===== config.mk =====
export PLATFORM = ihp-sg13g2
export DESIGN_NAME = a2d_chnl_arbiter
export DESIGN_NICKNAME = d
export VERILOG_FILES = /design/src/rtl/a2d_chnl_arbiter_pkg.sv /design/src/rtl/rr_priority_pick.sv /design/src/rtl/a2d_chnl_arbiter.sv
export SDC_FILE = /design/constraint.sdc
export NUM_CORES = 1
export LEC_CHECK = 0
export CAP_MARGIN = 20
export CORE_MARGIN = 25
export CORE_UTILIZATION = 38
export CTS_CLUSTER_DIAMETER = 200
export DETAILED_ROUTE_END_ITERATION = 8
export DONT_BUFFER_PORTS = 1
export HOLD_SLACK_MARGIN = 0.08
export PLACE_DENSITY = 0.67
export SYNTH_ARGS = -nofsm -noshare
export SYNTH_HDL_FRONTEND = slang
export SYNTH_SLANG_ARGS = --single-unit
export TNS_END_PERCENT = 5

===== constraint.sdc =====
create_clock -name clk_i -period 0.8 [get_ports clk_i]
set_input_delay 0.04 -clock clk_i [delete_from_list [all_inputs] [get_ports clk_i]]
set_output_delay 0.04 -clock clk_i [all_outputs]
set_load 0.005 [all_outputs]

===== src/rtl/a2d_chnl_arbiter_pkg.sv =====
// Shared types for the A2D channel arbiter: one-hot FSM state encoding and channel-select constants.
package a2d_arb_pkg;

   typedef enum logic [3:0] {
      IDLE  = 4'h1,
      START = 4'h2,
      CONV  = 4'h4,
      DONE  = 4'h8
   } state_t;

   localparam logic CHNL_PTAT  = 1'b0;
   localparam logic CHNL_PRESS = 1'b1;

endpackage


===== src/rtl/rr_priority_pick.sv =====
// Combinational round-robin pick: first set request at or after ptr_i, wrapping around.
// Returns the winner both one-hot and as an encoded index; pick_o is zero when nothing is requested.
module rr_priority_pick #(
   parameter int NUM_REQ = 2,
   parameter int IDX_W   = 1
) (
   input  logic [NUM_REQ-1:0] req_i,
   input  logic [IDX_W-1:0]   ptr_i,
   output logic [NUM_REQ-1:0] pick_o,
   output logic [IDX_W-1:0]   idx_o
);

   logic [IDX_W:0] slot;
   logic           found;

   // Walk the requesters starting at the pointer; the first hit wins.
   always_comb begin
      pick_o = '0;
      idx_o  = '0;
      found  = 1'b0;
      slot   = '0;
      for (int i = 0; i < NUM_REQ; i++) begin
         slot = {1'b0, ptr_i} + (IDX_W+1)'(i);
         if (slot >= (IDX_W+1)'(NUM_REQ)) begin
            slot = slot - (IDX_W+1)'(NUM_REQ);
         end
         if (!found && req_i[slot[IDX_W-1:0]]) begin
            found                     = 1'b1;
            pick_o[slot[IDX_W-1:0]]   = 1'b1;
            idx_o                     = slot[IDX_W-1:0];
         end
      end
   end

endmodule


===== src/rtl/a2d_chnl_arbiter.sv =====
// Round-robin arbiter sharing one A2D converter between NUM_REQ requesters.
// Optional conversion timeout enabled by defining A2D_ARB_TMO_EN.
module a2d_chnl_arbiter
   import a2d_arb_pkg::*;
#(
   parameter int NUM_REQ = 2,
   parameter int RES_W   = 12,
   parameter int TMO_CYC = 4096
) (
   input  logic               clk_i,
   input  logic               rst_i,
   input  logic [NUM_REQ-1:0] req_i,
   input  logic [NUM_REQ-1:0] req_chnl_i,
   output logic [NUM_REQ-1:0] gnt_o,
   output logic [NUM_REQ-1:0] done_o,
   output logic [NUM_REQ-1:0] err_o,
   output logic [RES_W-1:0]   res_o,
   output logic               busy_o,
   output logic               strt_cnv_o,
   output logic               chnl_o,
   input  logic               cnv_cmplt_i,
   input  logic [RES_W-1:0]   a2d_res_i
);

   localparam int IDX_W = (NUM_REQ > 1) ? $clog2(NUM_REQ) : 1;

   state_t             state_q, state_d;
   logic [IDX_W-1:0]   owner_q, owner_d;
   logic [IDX_W-1:0]   ptr_q, ptr_d;
   logic               chnl_q, chnl_d;
   logic [RES_W-1:0]   res_q, res_d;
   logic [NUM_REQ-1:0] pickOh;
   logic [IDX_W-1:0]   pickIdx;
   logic [NUM_REQ-1:0] ownerOh;
   logic               tmoHit;

   rr_priority_pick #(
      .NUM_REQ (NUM_REQ),
      .IDX_W   (IDX_W)
   ) u_pick (
      .req_i  (req_i),
      .ptr_i  (ptr_q),
      .pick_o (pickOh),
      .idx_o  (pickIdx)
   );

   assign ownerOh = NUM_REQ'(1) << owner_q;

   always_ff @(posedge clk_i) begin
      if (rst_i) begin
         state_q <= IDLE;
         owner_q <= '0;
         ptr_q   <= '0;
         chnl_q  <= CHNL_PTAT;
         res_q   <= '0;
      end else begin
         state_q <= state_d;
         owner_q <= owner_d;
         ptr_q   <= ptr_d;
         chnl_q  <= chnl_d;
         res_q   <= res_d;
      end
   end

   // A finished owner moves the pointer past itself so any other pending requester wins next.
   always_comb begin
      state_d = state_q;
      owner_d = owner_q;
      ptr_d   = ptr_q;
      chnl_d  = chnl_q;
      res_d   = res_q;
      case (state_q)
         IDLE: begin
            if (|pickOh) begin
               owner_d = pickIdx;
               chnl_d  = req_chnl_i[pickIdx];
               state_d = START;
            end
         end
         START: state_d = CONV;
         CONV: begin
            if (cnv_cmplt_i) begin
               res_d   = a2d_res_i;
               state_d = DONE;
            end else if (tmoHit) begin
               state_d = DONE;
            end
         end
         DONE: begin
            ptr_d   = (owner_q == IDX_W'(NUM_REQ-1)) ? '0 : owner_q + 1'b1;
            state_d = IDLE;
         end
         default: state_d = IDLE;
      endcase
   end

   assign gnt_o      = (state_q != IDLE) ? ownerOh : '0;
   assign done_o     = (state_q == DONE) ? ownerOh : '0;
   assign busy_o     = (state_q != IDLE);
   assign strt_cnv_o = (state_q == START);
   assign chnl_o     = chnl_q;
   assign res_o      = res_q;

`ifdef A2D_ARB_TMO_EN
   localparam int CNT_W = $clog2(TMO_CYC) + 1;

   logic [CNT_W-1:0] cnt_q, cnt_d;
   logic             tmo_q, tmo_d;

   // The counter's next value reaching TMO_CYC-1 ends the wait, so done lands TMO_CYC cycles after strt_cnv.
   assign tmoHit = (state_q == CONV) && !cnv_cmplt_i && (cnt_q == CNT_W'(TMO_CYC-2));

   always_comb begin
      cnt_d = cnt_q;
      tmo_d = tmo_q;
      if (state_q == START) begin
         cnt_d = '0;
         tmo_d = 1'b0;
      end else if (state_q == CONV) begin
         cnt_d = cnt_q + 1'b1;
         if (tmoHit) begin
            tmo_d = 1'b1;
         end
      end
   end

   always_ff @(posedge clk_i) begin
      if (rst_i) begin
         cnt_q <= '0;
         tmo_q <= 1'b0;
      end else begin
         cnt_q <= cnt_d;
         tmo_q <= tmo_d;
      end
   end

   assign err_o = (state_q == DONE && tmo_q) ? ownerOh : '0;
`else
   assign tmoHit = 1'b0;
   assign err_o  = '0;
`endif

endmodule


; After elaboration in Yosys (flattened, before gate mapping)
; Index checks and enable logic that the tools add are counted.
; Widths: inputs -> output; s select.
[totals]
register_bits = 19
input_bits = 19
out_inout_bits = 21
wordCells = 56
[classes]
add_sub_neg = 4
n_lt_le_gt_ge = 7
eq_ne = 7
n_shift = 1
n_mux = 23
bitwise = 1
reduce_logical = 8
[ops]
columns = operator, n
row1 = $mux 1, 14
row2 = $pmux 4 s3, 1
row3 = $mux 2, 4
row4 = $mux 4, 2
row5 = $lt 1x2->1 const B, 3
row6 = $reduce_and 2->1, 3
row7 = $eq 4x1->1 const B, 1
row8 = $eq 4x2->1 const B, 1
row9 = $eq 4x3->1 const B, 1
row10 = $eq 4x4->1 const B, 1
row11 = $ne 2x2->1 const B, 2
row12 = $ne 4x1->1 const B, 1
row13 = $logic_and 1x1->1, 3
row14 = $add 1x1->2 const B, 1
row15 = $demux 1 s1, 2
row16 = $ge 1x1->1 const B, 2
row17 = $ge 1x2->1 const B, 1
row18 = $ge 2x2->1 const B, 1
row19 = $or 2x2->2, 1
row20 = $reduce_or 2->1, 1
row21 = $shl 1x1->2 const A, 1
row22 = $sub 1x1->1 const B, 2
row23 = $add 1x1->1 const B, 1
row24 = $logic_not 1->1, 1

; Logic depth before layout (Yosys ltp)
; Gate-level depths: netlist of run 1.
[depth]
word_depth = 12
mapped_depth = 5
depth_no_buf = 4

; By module
; From an unflattened synthesis of run 1, not the netlist that was laid out.
[hier_totals]
cells_unflattened = 108
hier_area_um2 = 1868.8
[by_module_without_submodules]
columns = module, n_inst, cells_per_inst, area_each_um2, seq_area_each_um2
row1 = a2d_chnl_arbiter, 1, 103, 1828.9, 930.8
row2 = rr_priority_pick, 1, 5, 39.9, 0.0

; Least setup slack after synthesis of run 1
; Ideal clock, no wire load.
[synth_path]
path_type = register -> register
startpoint = reg state_q[2]
endpoint = reg res_q[0] (netlist: res_o[0])
setup_ns = 0.126
arrival_ns = 0.722
required_time_ns = 0.674
setup_slack_ns = -0.049
path_stages_with_launch = 6
n_path_buf = 1
period_less_slack_ns = 0.849
cell_sequence = dfrbpq_1 -> nor2b_2 -> and3_1 -> buf_8 -> nand2_1 -> a21oi_1
[synth_via]
elab_chain_cells = 2
[synth_rtl]
columns = element, line
row1 = start: declaration, a2d_chnl_arbiter.sv:27  ; state_t state_q, state_d;
row2 = start signal: assignment, a2d_chnl_arbiter.sv:57  ; state_q <= state_d;
row3 = $eq 4x3->1, a2d_chnl_arbiter.sv:72  ; case (state_q)
row4 = $reduce_and 2->1 (no source line), --
row5 = end signal: assignment, a2d_chnl_arbiter.sv:61  ; res_q <= res_d;
row6 = end: declaration, a2d_chnl_arbiter.sv:31  ; logic [RES_W-1:0] res_q, res_d;
; Every way passes these cells.
; A chain may end at the register's enable or synchronous reset.

; Final worst setup path of run 1
[layout_path]
startpoint = reg state_q[2]
endpoint = reg res_q[11] (netlist: res_o[11])
; The elaborated chain is that of the path after synthesis.

==> impl_metrics.env, run 1 <==
export IMPL_status="finished, violations left"
export IMPL_violations="max-fanout violations, negative setup slack"
export IMPL_synth_avg_cell_area_um2=16.1
export IMPL_setup_ws_ns=-0.0882
export IMPL_start_util=0.395
export IMPL_cts_root_buf="buf_2"
export IMPL_grt_pass1_vias=746
export IMPL_slew_headroom=0.850
export IMPL_cp_data_required_time_ns=0.86
export IMPL_timing_fmax_ghz=1.13
export IMPL_slew_viol_final=0
export IMPL_grt_pass1_wl_um=5460
export IMPL_place_port_buffers=0
export IMPL_cts_tree="done"
export IMPL_synth_cells=103
export IMPL_register_area_um2=938
export IMPL_hp_start="req_i[0]"
export IMPL_setup_viol=22
export IMPL_numCtsBuffers=5
export IMPL_ioPinCount=40
export IMPL_rsz0062_at_grt="yes"
export IMPL_power_mw=1.89
export IMPL_drc=0
export IMPL_antennaDiodeCount=0
export IMPL_grt_max_degree=20
export IMPL_final_cell_mix="nand2_1 (26), tiehi (19), dlygate4sd3_1 (17)"
export IMPL_power_density_nw_per_um2=826
export IMPL_die_area_um2=13500
export IMPL_rows=17
export IMPL_clockBufferDepth=2
export IMPL_skew_ns=0.00627
export IMPL_final_common_cell="nand2_1"
export IMPL_dp_hpwl_um=2890
export IMPL_nWellTaps=0
export IMPL_cp_end_kind="register"
export IMPL_antenna_found_initial=0
export IMPL_gr_total_overflow=0
export IMPL_drv_fanout=1
export IMPL_syn_to_final_growth_pct=37.6
export IMPL_finish_net_count=178
export IMPL_drt_wirelength_per_cell_um=24.6
export IMPL_tightestPinTransition_ns=0.376
export IMPL_period_share=1.11
export IMPL_path_max_fanout=7
export IMPL_r2r_end="res_o[11]"
export IMPL_seq_area_frac_synth=0.561
export IMPL_reg2reg_slack_ns=-0.09
export IMPL_critPathArrivalTime_ns=0.95
export IMPL_drive_gt1_frac=0.156
export IMPL_holdPathStages=2
export IMPL_gp_routability_congestion=0.502
export IMPL_path_clk_slew_ns=0.06
export IMPL_yosysUniqueCellTypes=24
export IMPL_whs_endpoint="chnl_o"
export IMPL_p_leak_nw=132
export IMPL_multi_input_area_um2=633
export IMPL_htreeDepth=2
export IMPL_fp_dieW_um=116
export IMPL_reg2reg_depth=6
export IMPL_yosysWarnings=1
export IMPL_r2r_start="state_q[2]"
export IMPL_detail_route_first_pass_iterations=4
export IMPL_synth_top_flop_cell="dfrbpq_1"
export IMPL_clock_latency_ns=0.19
export IMPL_path_class="register to register"
export IMPL_drt_iter0_drc=59
export IMPL_hp_class="input pin to register"
export IMPL_synth_area_um2=1660
export IMPL_fp_dieH_um=116
export IMPL_grt_usage=0.0386
export IMPL_hold_viol=0
export IMPL_viasPerCell=5.20
export IMPL_dr_total_vias=832
export IMPL_ys_seq_elements=19
export IMPL_ant_nets=0
export IMPL_timing_hold_ws_ns=0.0716
export IMPL_post_route_min_period_ns=0.888
export IMPL_wl_um=3940
export IMPL_ir_drop_uv=6650
export IMPL_core_um2=4190
export IMPL_fillers=240
export IMPL_cp_start_kind="register"
export IMPL_drv_cap=0
export IMPL_cts_sinks=19
==> layout make-up <==
| type | instances | share of cell area |
|---|---|---|
| multi-input cells | 70 | 0.277 |
| repair buffers | 36 | 0.200 |
| inverters | 6 | 0.0159 |
| flip-flops and latches | 19 | 0.411 |
| tie cells | 21 | 0.0668 |
| clock buffers | 7 | 0.0262 |
| clock inverters | 1 | 0.00238 |
==> critical path: stages, from the launching register on <==
cell	delay, ns
dfrbpq_2	0.23
nor2b_2	0.12
buf_1	0.09
nand3_1	0.10
buf_4	0.12
nand2_1	0.05
a21oi_1	0.06
==> Yosys cell counts, drive strengths merged, types with 2 or more instances <==
cell / count / area (um2)
inv: 6 / 34.5
o21ai: 5 / 45.4
nor2b: 2 / 21.8
a21oi: 15 / 136
and2: 3 / 27.2
nor2: 7 / 50.8
dfrbpq: 19 / 931
nand3: 3 / 27.2
nor4: 3 / 43.5
buf: 6 / 67.1
nand2: 26 / 189
==> repair_timing <==
action / CTS / global route
setup buffers: 4 / 0
endpoints found under the hold margin: 19 / 19
setup endpoints to repair: 22 / 25
gates resized for setup: 9 / 4
pin swaps: 5 / 3
==> logic make-up (layout without fill, tap and decap cells) <==
kind of cell    Yosys count  after routing  share of synthesized area
flops                    19             19                      0.561
compound gates           22             22                      0.126
other cells               2             21                    0.00875
simple gates             48             48                      0.243
buf+inv                  12             50                     0.0613
==> state kept, by name (all words and copies together), names as in the netlist <==
name	flops
res_o	12
state_q	4
chnl_o	1
owner_q	1
ptr_q	1
==> layer usage <==
layer | wire (um) | GRT usage | vias up
Metal2 | 2280 | 0.0996 | 355
Metal4 | 101 | 0 | 2
Metal1 | - | - | 445
Metal3 | 1540 | 0.0595 | 30
Metal5 | 10 | 0 | -
==> per-stage QoR <==
step / instances / setup WS [ns] / TNS, ns / utilization / cell area (um2)
final: 160 / -0.0882 / -1.41 / 0.544 / 2280
after detailed placement: 131 / -0.0680 / -0.712 / 0.446 / 1870
after CTS: 143 / -0.0783 / -1.19 / 0.474 / 1990
after global routing: 160 / -0.166 / -3.22 / 0.544 / 2280
after floorplan: 122 / -0.00760 / -0.00760 / - / 1800
after global placement: 131 / -0.0438 / -0.471 / 0.446 / 1870
==> power breakdown <==
group,switching (mW),total [mW],internal (mW)
clock network,0.204,0.359,0.156
logic,0.0939,0.195,0.101
registers,0.0197,1.33,1.31
==> how the worst max path moves through the flow <==
stage,depth (start not counted),end,startpoint
6_report,6,res_o[11],state_q[2]
2_1_floorplan,3,chnl_o,state_q[1]
4_1_cts,4,gnt_o[0],state_q[0]
3_3_place_gp,5,res_o[9],state_q[2]
5_1_grt,5,res_o[1],state_q[2]
3_5_place_dp,5,res_o[11],state_q[2]
(Power assumes the default switching activity.)
==> inputs of run 2 (changes only) <==
Settings changed: CORE_UTILIZATION 38 to 35, PLACE_DENSITY 0.67 to 0.63, SYNTH_HIERARCHICAL set to 1.
==> impl_metrics.env, run 2 <==
export IMPL_status="finished, violations left"
export IMPL_violations="negative hold slack, negative setup slack"
export IMPL_final_common_cell="nor2b_1"
export IMPL_drv_cap=0
export IMPL_fp_dieH_um=123
export IMPL_max_stage_delay_ns=0.20
export IMPL_synth_top_flop_cell="dfrbpq_1"
export IMPL_yosysWarnings=4
export IMPL_r2r_start="ptr_q"
export IMPL_finish_net_count=184
export IMPL_crit_chain="nand2b_1 > and2_1 > or2_1 > nand4_1 > buf_2 > mux2_1"
export IMPL_gr_total_overflow=0
export IMPL_place_port_buffers=0
export IMPL_synthTopCellsByArea="dfrbpq_1 (50%), nor2b_1 (16%), mux2_1 (11%)"
export IMPL_cts_root_buf="buf_4"
export IMPL_path_clk_slew_ns=0.04
export IMPL_reg2reg_slack_ns=-0.13
export IMPL_synth_most_common_cell="nor2b_1"
export IMPL_tightestPinTransition_ns=0.193
export IMPL_grt_pass1_vias=854
export IMPL_synth_area_um2=1870
export IMPL_clockBufferDepth=2
export IMPL_setup_tns_ns=-1.85
export IMPL_drt_wirelength_per_cell_um=24.9
export IMPL_ant_nets=0
export IMPL_yosys_top_cells_count="nor2b_1 (33), dfrbpq_1 (19), mux2_1 (11), nor2_1 (8), buf_1 (7)"
export IMPL_slew_headroom=0.923
export IMPL_synth_top_area_share=0.498
export IMPL_clock_latency_ns=0.19
export IMPL_seq_area_frac_synth=0.498
export IMPL_nWellTaps=0
export IMPL_drv_fanout=0
export IMPL_grt_usage=0.0381
export IMPL_core_um2=4930
export IMPL_yosysUniqueCellTypes=23
export IMPL_dr_total_vias=795
export IMPL_hp_class="input pin to register"
export IMPL_yosys_area_top_type="dfrbpq_1"
export IMPL_ir_drop_uv=4120
export IMPL_grt_pass1_wl_um=6180
export IMPL_endpoint="owner_q"
export IMPL_post_route_min_period_ns=0.934
export IMPL_ioPinCount=40
export IMPL_synth_avg_cell_area_um2=17.3
export IMPL_setup_ws_ns=-0.134
export IMPL_setup_viol=24
export IMPL_antenna_found_initial=0
export IMPL_path_max_fanout=3
export IMPL_metal2Wirelength_um=2480
export IMPL_largest_register_ffs=12
export IMPL_power_density_nw_per_um2=798
export IMPL_rsz0062_at_grt="yes"
export IMPL_timing_fmax_ghz=1.07
export IMPL_numCtsBuffers=5
export IMPL_skew_ns=0.00716
export IMPL_ys_seq_elements=19
export IMPL_holdPathStages=1
export IMPL_final_cell_mix="nor2b_1 (32), tiehi (19), buf_1 (18)"
export IMPL_viasPerCell=4.85
export IMPL_slew_viol_final=0
export IMPL_wl_um=4090
export IMPL_antennaDiodeCount=0
export IMPL_synth_cells=108
export IMPL_die_area_um2=15100
export IMPL_layoutNonFillerInstCount=164
export IMPL_p_leak_nw=168
export IMPL_htreeDepth=2
export IMPL_fillers=290
export IMPL_cp_data_required_time_ns=0.87
export IMPL_placed_area_um2=2060
export IMPL_reg2reg_depth=6
export IMPL_path_class="register to register"
export IMPL_final_area_um2=2450
export IMPL_r2r_end="owner_q"
export IMPL_dp_hpwl_um=3040
export IMPL_cp_end_kind="register"
export IMPL_crit_path_start="ptr_q"
export IMPL_detail_route_first_pass_iterations=4
export IMPL_fp_dieW_um=123
export IMPL_drive_gt1_frac=0.152
export IMPL_hold_viol=4
export IMPL_period_share=1.17
export IMPL_cts_sinks=19
export IMPL_cts_tree="done"
export IMPL_hp_start="rst_i"
export IMPL_critPathArrivalTime_ns=1.01
export IMPL_dp_cells=136
export IMPL_cp_start_kind="register"
export IMPL_dr_wl_metal4_um=20
export IMPL_gp_routability_congestion=0.508
export IMPL_rows=18
export IMPL_timing_hold_ws_ns=-0.0903
export IMPL_drt_iter0_drc=27
export IMPL_grt_max_degree=34
export IMPL_start_util=0.379
export IMPL_syn_to_final_growth_pct=31.1
export IMPL_drc=0
export IMPL_slowest_stage="dfrbpq_2"
export IMPL_route_metal3_wl_um=1590
-- run 2: cell types whose count changed after synthesis, moves of 3 or more --
cell,previous run,this run
nor2b_1,1,33
o21ai_1,5,1
nand3_1,3,0
mux2_1,0,11
a21oi_1,15,5
mux2_2,0,3
nand2_1,26,2
buf_1,4,7
-- run 2: cell type report --
class | count | area, um2 | area share
inverters | 3 | 16.3 | 0.00667
clock buffers | 5 | 72.6 | 0.0296
multi-input cells | 76 | 844 | 0.344
clock inverters | 1 | 5.44 | 0.00222
tie cells | 21 | 152 | 0.0622
flip-flops and latches | 19 | 936 | 0.382
repair buffers | 39 | 423 | 0.173
-- run 2: worst max-delay path, delay by kind of cell, from the launching register on --
kind	cells	cell delay [ns]
simple gates	4	0.37
buf+inv	1	0.12
mux	1	0.13
flops	1	0.20
-- run 2: power breakdown --
group / internal (mW) / total (mW) / switching, mW
logic: 0.111 / 0.190 / 0.0782
registers: 1.31 / 1.32 / 0.0104
clock network: 0.233 / 0.449 / 0.216
-- run 2: worst min path at each step --
stage | to | slack, ns
after floorplan | state_q[2] | 0.20
after global placement | state_q[3] | 0.11
after detailed placement | state_q[3] | 0.12
after CTS | state_q[3] | -0.09
after global routing | ptr_q | -0.08
final | ptr_q | -0.09
-- run 2: kinds of logic (layout without fill, tap and decap cells) --
logic type             count (synthesis)  count (layout)  synth area share
AND/OR/NAND/NOR                       55              55             0.271
flip-flops                            19              19             0.498
multiplexers                          14              14             0.139
buffers and inverters                 11              48            0.0485
AO/OA/AOI/OAI                          7               7            0.0359
other                                  2              21           0.00777
-- run 2: timing repair --
action                     CTS  global route
setup buffers                9             1
setup endpoints to repair   24            25
hold buffers                 7             5
gates resized for setup      9             4
hold endpoints to repair    19            18
pin swaps                    3             1
-- run 2: through the flow --
step / total power, mW / setup WS [ns] / hold WS [ns] / utilization
6_report: 1.96 / -0.134 / -0.0903 / 0.497
3_5_place_dp: 1.46 / -0.139 / 0.116 / 0.419
4_1_cts: 1.95 / -0.115 / -0.0881 / 0.476
2_1_floorplan: 1.44 / -0.116 / 0.196 / -
5_1_grt: 2.03 / -0.173 / -0.0835 / 0.497
3_3_place_gp: 1.45 / -0.142 / 0.114 / 0.419
-- run 2: per-layer routing --
layer / global-route usage / share of wire
Metal3: 0.0532 / 0.39
Metal2: 0.105 / 0.61
Metal4: 0 / 0.0049
Metal5: 0 / 0
==> inputs of run 3 (changes only) <==
Settings changed: ABC_AREA set to 1, CORE_UTILIZATION 35 to 30, PLACE_DENSITY 0.63 to 0.57.
==> impl_metrics.env, run 3 <==
export IMPL_cts_root_buf="buf_4"
export IMPL_ioPinCount=40
export IMPL_cp_data_required_time_ns=0.87
export IMPL_holdPathStages=1
export IMPL_placed_area_um2=2240
export IMPL_crit_path_start="state_q[2]"
export IMPL_largest_register_ffs=12
export IMPL_path_class="register to register"
export IMPL_drc=0
export IMPL_reg2reg_depth=7
export IMPL_antenna_found_initial=0
export IMPL_yosys_top_cells_count="inv_1 (23), nor2_2 (23), nand2_1 (21), dfrbpq_1 (19), nor2_1 (17)"
export IMPL_timing_hold_ws_ns=-0.100
export IMPL_finish_net_count=205
export IMPL_synth_top_flop_cell="dfrbpq_1"
export IMPL_grt_usage=0.0334
export IMPL_slew_headroom=0.944
export IMPL_drive_gt1_frac=0.299
export IMPL_setup_tns_ns=-0.421
export IMPL_syn_to_final_growth_pct=22.1
export IMPL_fp_dieW_um=132
export IMPL_grt_pass1_vias=954
export IMPL_path_max_fanout=7
export IMPL_slew_viol_final=0
export IMPL_synth_area_um2=2000
export IMPL_yosys_area_top_type="dfrbpq_1"
export IMPL_synth_compound_gate_area_share=0.0281
export IMPL_core_um2=6440
export IMPL_cts_sinks=19
export IMPL_dr_total_vias=929
export IMPL_violations="negative hold slack, negative setup slack"
export IMPL_hp_start="rst_i"
export IMPL_drv_fanout=0
export IMPL_detail_route_first_pass_iterations=2
export IMPL_ys_seq_elements=19
export IMPL_synth_cells=146
export IMPL_status="finished, violations left"
export IMPL_dp_cells=175
export IMPL_final_area_um2=2450
export IMPL_final_cell_mix="nor2_2 (29), inv_1 (23), nand2_1 (19), tiehi (19)"
export IMPL_cp_end_kind="register"
export IMPL_ir_drop_uv=5300
export IMPL_yosysUniqueCellTypes=20
export IMPL_synthMuxAreaShare=0
export IMPL_setup_viol=15
export IMPL_ant_nets=0
export IMPL_drt_iter0_drc=38
export IMPL_timing_fmax_ghz=1.18
export IMPL_r2r_start="state_q[2]"
export IMPL_yosys_area_share_simple=0.383
export IMPL_utilization=0.380
export IMPL_synthTopCellsByArea="dfrbpq_1 (46%), nor2_2 (12%), nand2_1 (7.6%)"
export IMPL_numCtsBuffers=5
export IMPL_fp_dieH_um=132
export IMPL_rows=21
export IMPL_tightestPinTransition_ns=0.142
export IMPL_yosys_area_share_xor_xnor=0
export IMPL_rsz0062_at_grt="yes"
export IMPL_seq_area_frac_synth=0.464
export IMPL_gr_total_overflow=0
export IMPL_drt_wirelength_per_cell_um=22.4
export IMPL_hp_class="input pin to register"
export IMPL_path_clk_slew_ns=0.04
export IMPL_antennaDiodeCount=0
export IMPL_post_route_min_period_ns=0.845
export IMPL_critPathArrivalTime_ns=0.91
export IMPL_htreeDepth=2
export IMPL_start_util=0.311
export IMPL_synth_avg_cell_area_um2=13.7
export IMPL_viasPerCell=4.97
export IMPL_place_port_buffers=0
export IMPL_grt_max_degree=14
export IMPL_die_area_um2=17400
export IMPL_power_density_nw_per_um2=853
export IMPL_hold_viol=4
export IMPL_reg2reg_slack_ns=-0.04
export IMPL_cp_start_kind="register"
export IMPL_period_share=1.06
export IMPL_cts_tree="done"
export IMPL_p_leak_nw=258
export IMPL_clock_latency_ns=0.19
export IMPL_gp_routability_congestion=0.473
export IMPL_skew_ns=0.00669
export IMPL_nWellTaps=0
export IMPL_yosysWarnings=4
export IMPL_synth_comb_area_leader="simple AND/OR/NAND/NOR gates"
export IMPL_final_common_cell="nor2_2"
export IMPL_fillers=429
export IMPL_setup_ws_ns=-0.0448
export IMPL_dp_hpwl_um=3430
export IMPL_synth_top_area_share=0.464
export IMPL_wl_um=4190
export IMPL_clockBufferDepth=2
export IMPL_layoutNonFillerInstCount=187
export IMPL_drv_cap=0
export IMPL_grt_pass1_wl_um=6260
==> run 3: changes by cell type after synthesis, moves of 6 or more <==
cell     change
inv_1       +20
nand2_1     +19
mux2_1      -11
nor2_1       +9
nor2b_1     -29
nand4_1     +11
nor2_2      +23
nand3_1      +6
==> run 3: layout make-up <==
cell class                      instances  area (um2)  share of cell area
Tie cell                               21         152              0.0623
Clock inverter                          1        5.44             0.00222
Multi-Input combinational cell         90         856               0.350
Sequential cell                        19         938               0.383
Inverter                               27         160              0.0652
Clock buffer                            7        87.1              0.0356
Timing Repair Buffer                   22         249               0.102
==> run 3: metrics by stage <==
stage                     total power [mW]  setup WS (ns)
after CTS                             2.09        -0.0844
after global placement                1.56        0.00903
after floorplan                       1.49        0.00731
final                                 2.09        -0.0448
after detailed placement              1.57       -0.00617
after global routing                  2.18         -0.145
==> run 3: worst max-delay path: stages, from the launching register on <==
cell and delay, ns:
dfrbpq_1 0.20, inv_2 0.05, nor2_2 0.08, nand2_2 0.08
nor2_2 0.11, buf_8 0.11, nor2_1 0.03, nor2_1 0.06
==> run 3: kinds of logic after synthesis <==
family / after synthesis
and+or+nand+nor: 85
buffers and inverters: 35
DFF: 19
AOI/OAI and AO/OA: 5
other: 2
==> run 3: metal layers <==
metal	routed length (um)	track usage
Metal2	2450	0.0884
Metal3	1690	0.0497
Metal4	54	0
Metal5	0	0
==> run 3: path summary, 6_finish.rpt <==
check / end
worst min register to register: res_o[8]
worst min-delay path: state_q[2]
worst max-delay path: res_o[5]
worst max register to register: res_o[5]
==> run 3: power by group <==
group | switching (mW) | internal, mW
sequential | 0.0174 | 1.32
clock | 0.231 | 0.262
combinational | 0.145 | 0.110
==> run 3: repair_timing <==
action                     in CTS  in global routing
resized for setup              11                  7
gates cloned                    0                  0
hold endpoints to repair       17                 16
pin swaps                       4                  4
setup endpoints to repair      18                 23
hold buffers                    1                  1
setup buffers                   2                  1
